File: config.mk
export PLATFORM = ihp-sg13g2
export DESIGN_NAME = spi_ram_ctrl
export DESIGN_NICKNAME = d
export VERILOG_FILES = /design/src/rtl/spi_ram_ctrl.sv
export SDC_FILE = /design/constraint.sdc
export NUM_CORES = 2
export LEC_CHECK = 0
export ABC_AREA = 1
export CAP_MARGIN = 20
export CORE_MARGIN = 20
export CORE_UTILIZATION = 35
export CTS_CLUSTER_SIZE = 8
export DETAILED_ROUTE_END_ITERATION = 6
export DONT_BUFFER_PORTS = 1
export GPL_ROUTABILITY_DRIVEN = 0
export GPL_TIMING_DRIVEN = 1
export PLACE_DENSITY_LB_ADDON = 0.3
export SETUP_SLACK_MARGIN = 0.15
export SKIP_LAST_GASP = 1
export SYNTH_ARGS = -nofsm -noshare
export SYNTH_HDL_FRONTEND = slang
export SYNTH_SLANG_ARGS = --single-unit
File: constraint.sdc
create_clock -name clk -period 1.4 [get_ports clk]
set_input_delay 0.14 -clock clk [delete_from_list [all_inputs] [get_ports clk]]
set_output_delay 0.14 -clock clk [all_outputs]
set_load 0.01 [all_outputs]
File: src/rtl/spi_ram_ctrl.sv
// spi_ram_ctrl
// Command-decoding single-port RAM placed directly behind an SPI slave.
// Each valid command word selects one of four operations:
//   00 WR_ADDR  load write address (range-checked against MEM_DEPTH)
//   01 WR_DATA  write payload to mem[wr_addr] (needs a loaded write address)
//   10 RD_ADDR  load read address (range-checked against MEM_DEPTH)
//   11 RD_DATA  latch mem[rd_addr] onto dout and open an ADDR_SIZE-cycle
//               tx_valid window (needs a loaded read address, IDLE only)
//
// Ports:
//   clk       in   single clock, rising edge
//   rst_n     in   asynchronous active-low reset
//   din       in   [ADDR_SIZE+1:0] command word: opcode in the top two bits,
//                  payload in the low ADDR_SIZE bits
//   rx_valid  in   din valid, one command per high cycle
//   dout      out  [ADDR_SIZE-1:0] read byte for the SPI slave tx_data
//   tx_valid  out  high for ADDR_SIZE cycles after an accepted RD_DATA
//   err       out  one-cycle pulse for every rejected command
module spi_ram_ctrl #(
    parameter int ADDR_SIZE = 8,
    parameter int MEM_DEPTH = 256,
    parameter int AUTO_INC  = 0
) (
    input  logic                 clk,
    input  logic                 rst_n,
    input  logic [ADDR_SIZE+1:0] din,
    input  logic                 rx_valid,
    output logic [ADDR_SIZE-1:0] dout,
    output logic                 tx_valid,
    output logic                 err
);

    localparam int                   CNT_W     = $clog2(ADDR_SIZE + 1);
    localparam logic [CNT_W-1:0]     CNT_LAST  = CNT_W'(ADDR_SIZE - 1);
    localparam logic [ADDR_SIZE:0]   DEPTH     = (ADDR_SIZE + 1)'(MEM_DEPTH);
    localparam logic [ADDR_SIZE-1:0] ADDR_LAST = ADDR_SIZE'(MEM_DEPTH - 1);

    typedef enum logic [1:0] {
        OP_WR_ADDR = 2'b00,
        OP_WR_DATA = 2'b01,
        OP_RD_ADDR = 2'b10,
        OP_RD_DATA = 2'b11
    } op_t;

    typedef enum logic {
        IDLE = 1'b0,
        SEND = 1'b1
    } state_t;

    logic [ADDR_SIZE-1:0] mem [MEM_DEPTH];

    state_t               state;
    state_t               state_next;
    logic [CNT_W-1:0]     cnt;
    logic [ADDR_SIZE-1:0] wr_addr;
    logic [ADDR_SIZE-1:0] rd_addr;
    logic                 wr_ok;
    logic                 rd_ok;

    op_t                  op;
    logic [ADDR_SIZE-1:0] payload;
    logic                 in_range;
    logic                 wr_addr_load;
    logic                 wr_data_go;
    logic                 rd_addr_load;
    logic                 rd_accept;
    logic                 reject;

    assign op       = op_t'(din[ADDR_SIZE+1:ADDR_SIZE]);
    assign payload  = din[ADDR_SIZE-1:0];
    // Zero-extend by one bit so MEM_DEPTH == 2**ADDR_SIZE stays representable.
    assign in_range = ({1'b0, payload} < DEPTH);

    // Post-increment with wrap at MEM_DEPTH (not at 2**ADDR_SIZE).
    function automatic logic [ADDR_SIZE-1:0] next_addr(input logic [ADDR_SIZE-1:0] a);
        if (AUTO_INC == 0) begin
            return a;
        end
        return (a == ADDR_LAST) ? '0 : a + 1'b1;
    endfunction

    // Command decode: exactly one of the action strobes or reject per command.
    always_comb begin
        wr_addr_load = 1'b0;
        wr_data_go   = 1'b0;
        rd_addr_load = 1'b0;
        rd_accept    = 1'b0;
        reject       = 1'b0;
        if (rx_valid) begin
            case (op)
                OP_WR_ADDR: if (in_range) wr_addr_load = 1'b1; else reject = 1'b1;
                OP_WR_DATA: if (wr_ok)    wr_data_go   = 1'b1; else reject = 1'b1;
                OP_RD_ADDR: if (in_range) rd_addr_load = 1'b1; else reject = 1'b1;
                OP_RD_DATA: if (state == IDLE && rd_ok) rd_accept = 1'b1;
                            else reject = 1'b1;
                default:    reject = 1'b1;
            endcase
        end
    end

    always_comb begin
        state_next = state;
        case (state)
            IDLE:    if (rd_accept) state_next = SEND;
            SEND:    if (cnt == CNT_LAST) state_next = IDLE;
            default: state_next = IDLE;
        endcase
    end

    // Decoded straight from the state register so an asynchronous reset
    // drops the window immediately.
    assign tx_valid = (state == SEND);

    always_ff @(posedge clk or negedge rst_n) begin
        if (!rst_n) begin
            state   <= IDLE;
            cnt     <= '0;
            wr_addr <= '0;
            rd_addr <= '0;
            wr_ok   <= 1'b0;
            rd_ok   <= 1'b0;
            dout    <= '0;
            err     <= 1'b0;
        end else begin
            state <= state_next;
            err   <= reject;

            if (state == SEND) begin
                cnt <= (cnt == CNT_LAST) ? '0 : cnt + 1'b1;
            end

            if (wr_addr_load) begin
                wr_addr <= payload;
                wr_ok   <= 1'b1;
            end else if (wr_data_go) begin
                wr_addr <= next_addr(wr_addr);
            end

            if (rd_addr_load) begin
                rd_addr <= payload;
                rd_ok   <= 1'b1;
            end else if (rd_accept) begin
                dout    <= mem[rd_addr];
                rd_addr <= next_addr(rd_addr);
            end
        end
    end

    // Storage is deliberately left out of reset.
    always_ff @(posedge clk) begin
        if (wr_data_go) begin
            mem[wr_addr] <= payload;
        end
    end

endmodule

==> impl_table.tex <==
\begin{tabular}{lr}
\hline
Metric & Value \\
\hline
\multicolumn{2}{l}{\textbf{Outcome}} \\
\quad Status & finished, violations left \\
\quad Violated checks & fanout limit, setup timing \\
\multicolumn{2}{l}{\textbf{Placed design}} \\
\quad Total placed instance area & 222000 sq um \\
\quad Input/output buffers & 0 \\
\quad Detailed placement HPWL & 359000 um \\
\quad Setup WS pre-CTS & -1.04 ns \\
\quad Post-Place Cells & 15600 \\
\multicolumn{2}{l}{\textbf{Die}} \\
\quad Core area & 576000 sq um \\
\quad Initial core utilization & 35.3\% \\
\quad Row cnt & 200 \\
\quad Die W & 802 um \\
\quad I/O Pins & 23 \\
\quad Total number of tap cells & 0 \\
\quad Die span in y & 802 um \\
\quad Die footprint & 642000 sq um \\
\multicolumn{2}{l}{\textbf{Route}} \\
\quad Detailed-route wire length & 468000 um \\
\quad Number of iterations in the first detailed-routing pass & 5 \\
\quad Residual antenna-violating net count after detailed routing & 0 \\
\quad Residual DRC count & 0 \\
\quad Detailed-route vias per instance & 5.57 \\
\quad Violation count after the first detailed-routing iteration & 4196 \\
\quad Via count & 90100 \\
\quad Per-cell routed wire length & 29.0 um \\
\multicolumn{2}{l}{\textbf{Setup path}} \\
\quad Worst Setup End Kind & flop \\
\quad Maximum fanout encountered on the critical timing path & 8 \\
\quad Critical path cell sequence & buf\_16 -> inv\_16 -> buf\_8 -> buf\_8 -> buf\_8 -> buf\_1 -> nand2b\_1 -> nand3\_1 -> nand3\_1 -> nand2\_1 -> nand2\_1 -> nand3\_1 -> nand3\_1 -> buf\_4 -> nand3\_1 -> nand3\_1 -> buf\_4 -> nand3\_1 -> nand2\_1 \\
\quad CP peak stage delay & 0.22 ns \\
\quad Worst Path Required & 1.74 ns \\
\quad Crit start category & flop \\
\quad Setup slack of the worst register-to-register path & -0.70 ns \\
\quad Start of the worst register-to-register path & rd\_addr[2] \\
\quad CP Buf/Inv Count & 8 \\
\quad Kind of critical path & reg2reg \\
\quad Endpoint of the lowest-slack register-to-register path & dout[0] \\
\quad Most numerous cell on the critical path & nand3\_1 \\
\quad Highest-delay cell along the critical path & dfrbpq\_2 \\
\quad Worst path top cell family by delay & simple AND/OR/NAND/NOR gates \\
\quad Depth of the worst register-to-register path & 19 \\
\quad Worst endpoint data arrival time & 2.44 ns \\
\multicolumn{2}{l}{\textbf{Global routing}} \\
\quad Global router's overall resource usage & 9.01\% \\
\quad Gr busiest metal & Metal2 \\
\quad GRT Metal2 Usage & 20.4\% \\
\quad Wire length of the first global-routing pass & 682000 um \\
\quad Metal3 Resource Use GR & 15.8\% \\
\quad Vias in the first global route & 91200 \\
\quad Antenna violations before repair & 3 \\
\quad Pin count of the biggest net entering global routing & 33 \\
\quad Overflow left after global routing & 0 \\
\quad Global routing usage on Metal4 & 0.186\% \\
\multicolumn{2}{l}{\textbf{STA}} \\
\quad RSZ-0062 raised after global routing & true \\
\quad Number of endpoints failing setup at the final stage & 1556 \\
\quad Count of final max-slew check failures & 0 \\
\quad Final sum of negative setup slack & -82.60 ns \\
\quad Slew at the pin with the worst max-slew slack & 0.335 ns \\
\quad WHS & 0.273 ns \\
\quad Worst-case clock skew & 0.0186 ns \\
\quad Headroom to the max-slew limit & 86.6\% \\
\quad Smallest setup slack after layout & -0.704 ns \\
\quad Final number of hold-violating endpoints & 0 \\
\quad Max-fanout violation count & 1 \\
\quad Post-route fraction of the period consumed by the critical path & 150\% \\
\quad Clock period minus final worst setup slack & 2.10 ns \\
\quad Maximum achievable frequency & 475 MHz \\
\multicolumn{2}{l}{\textbf{CTS}} \\
\quad CTS tree & done \\
\quad Total clock sinks & 2080 \\
\quad H-tree depth & 6 \\
\quad Worst-Skew Late Latency & 0.46 ns \\
\quad Clk Tree Root Cell & buf\_16 \\
\quad Number of clock buffers inserted by TritonCTS & 333 \\
\quad Clock edge transition at the registers on the reported setup and hold paths & 0.03 ns \\
\quad Max clock buf depth & 4 \\
\multicolumn{2}{l}{\textbf{Layout}} \\
\quad Leading cell types in the layout, fill and taps excluded & 3082 x nand2\_1, 2428 x o21ai\_1, 2076 x dfrbpq\_1 \\
\quad Filler-free cell count of the finished design & 16200 \\
\quad Final cell utilization of the core & 42.8\% \\
\quad Final net count & 16100 \\
\quad Synth-to-Final Area Change & 21.4\% \\
\quad Fraction of layout instances using a drive strength above 1 & 15.0\% \\
\quad Most common cell after layout, fill and taps aside & nand2\_1 \\
\quad Finished layout cell area & 246000 sq um \\
\multicolumn{2}{l}{\textbf{Synthesis}} \\
\quad Yosys warning count & 1 \\
\quad Syn\_area\_per\_cell & 16.7 sq um \\
\quad Share of the yosys chip area belonging to registers & 50.2\% \\
\quad Number of instances in the synthesized netlist & 12200 \\
\quad Flop and latch count out of synthesis & 2080 \\
\quad Library cells used by synthesis & 29 \\
\quad Post-synth design cell area & 203000 sq um \\
\multicolumn{2}{l}{\textbf{Min path}} \\
\quad Origin of the worst min-delay path & din[9] \\
\quad Worst hold path stage count & 5 \\
\quad End point of the most critical hold path & err \\
\quad Classification of the worst-slack hold path & in2reg \\
\multicolumn{2}{l}{\textbf{Flow run}} \\
\quad Max Cap Viol & 0 \\
\multicolumn{2}{l}{\textbf{Pwr}} \\
\quad LEAKAGE & 22200 nW \\
\quad Worst supply voltage drop on vdd & 38500 uV \\
\quad Power density over cell area & 659 nW/um\^{}2 \\
\quad Tot Pwr & 163 mW \\
\hline
\end{tabular}
## routing by layer
| metal | share of wire (%) | wire length, um |
|---|---|---|
| Metal5 | 0.024 | 113 |
| Metal4 | 2.7 | 12600 |
| Metal3 | 47 | 222000 |
| Metal2 | 50 | 234000 |
## worst max path at each step
| stage | cells past startpoint | slack, ns | startpoint | end |
|---|---|---|---|---|
| final | 19 | -0.70 | rd_addr[2] | dout[0] |
| after global routing | 17 | -0.83 | rd_addr[2] | dout[5] |
| after CTS | 18 | -0.67 | rd_addr[2] | dout[4] |
| after detailed placement | 18 | -1.04 | rd_addr[0] | dout[7] |
| after global placement | 17 | -0.85 | rd_addr[0] | dout[0] |
| after floorplan | 16 | 0.11 | rd_addr[2] | dout[4] |
## registers in the layout (all words and copies together) (netlist names)
register / count
mem: 2048
dout: 8
rd_addr: 8
wr_addr: 8
cnt: 4
err: 1
rd_ok: 1
tx_valid: 1
wr_ok: 1
## cell families (layout without fill, tap and decap cells)
group	Yosys count	in the layout	share of synthesized area, %
and+or+nand+nor	5486	5486	21.7
AOI/OAI and AO/OA	2838	2838	12.7
DFF	2080	2080	50.2
buffers and inverters	1755	3706	15.4
xor gates and xnor gates	3	3	0.0215
other	1	2050	0.00358
## tightest hold or removal path, cell delays in order
cell	delay, ns
nand3_1	0.03
dlygate4sd3_1	0.38
inv_1	0.04
o21ai_1	0.05
o21ai_1	0.05
## cell usage after synthesis, drive strengths merged
library cell,number,area (sq um)
a21o,1,12.7
a21oi,408,3710
a22oi,1,10.8
and2,20,181
buf,1307,28700
dfrbpq,2080,102000
inv,448,2460
nand2,3433,25500
nand2b,377,3420
nand3,1430,13000
nand3b,49,622
nor2,142,1050
nor2b,5,45.4
nor3,30,294
o21ai,2428,22000
tiehi,1,7.26
xnor2,1,14.5
xor2,2,29.0
## layout make-up
cell class / instances / area (sq um)
Sequential cell: 2080 / 102000
Tie cell: 2048 / 14900
Multi-Input combinational cell: 8327 / 70700
Fill cell: 34900 / 329000
Inverter: 448 / 2510
Clock buffer: 361 / 16400
Timing Repair Buffer: 2897 / 40100
Antenna cell: 2 / 10.9
## where the power goes
part	internal (mW)	switching, mW
clock	37.5	19.5
sequential	83.5	1.01
combinational	8.81	12.2
## timing repair
item / CTS / global route
pin swaps: 96 / 114
setup buffers: 82 / 76
hold buffers: 14 / 0
endpoints found under the hold margin: 131 / 0
endpoints found under the setup margin: 2056 / 2056
gates resized for setup: 376 / 382
cloned: 0 / 0
No activity file was read; power rests on OpenSTA's default activity.
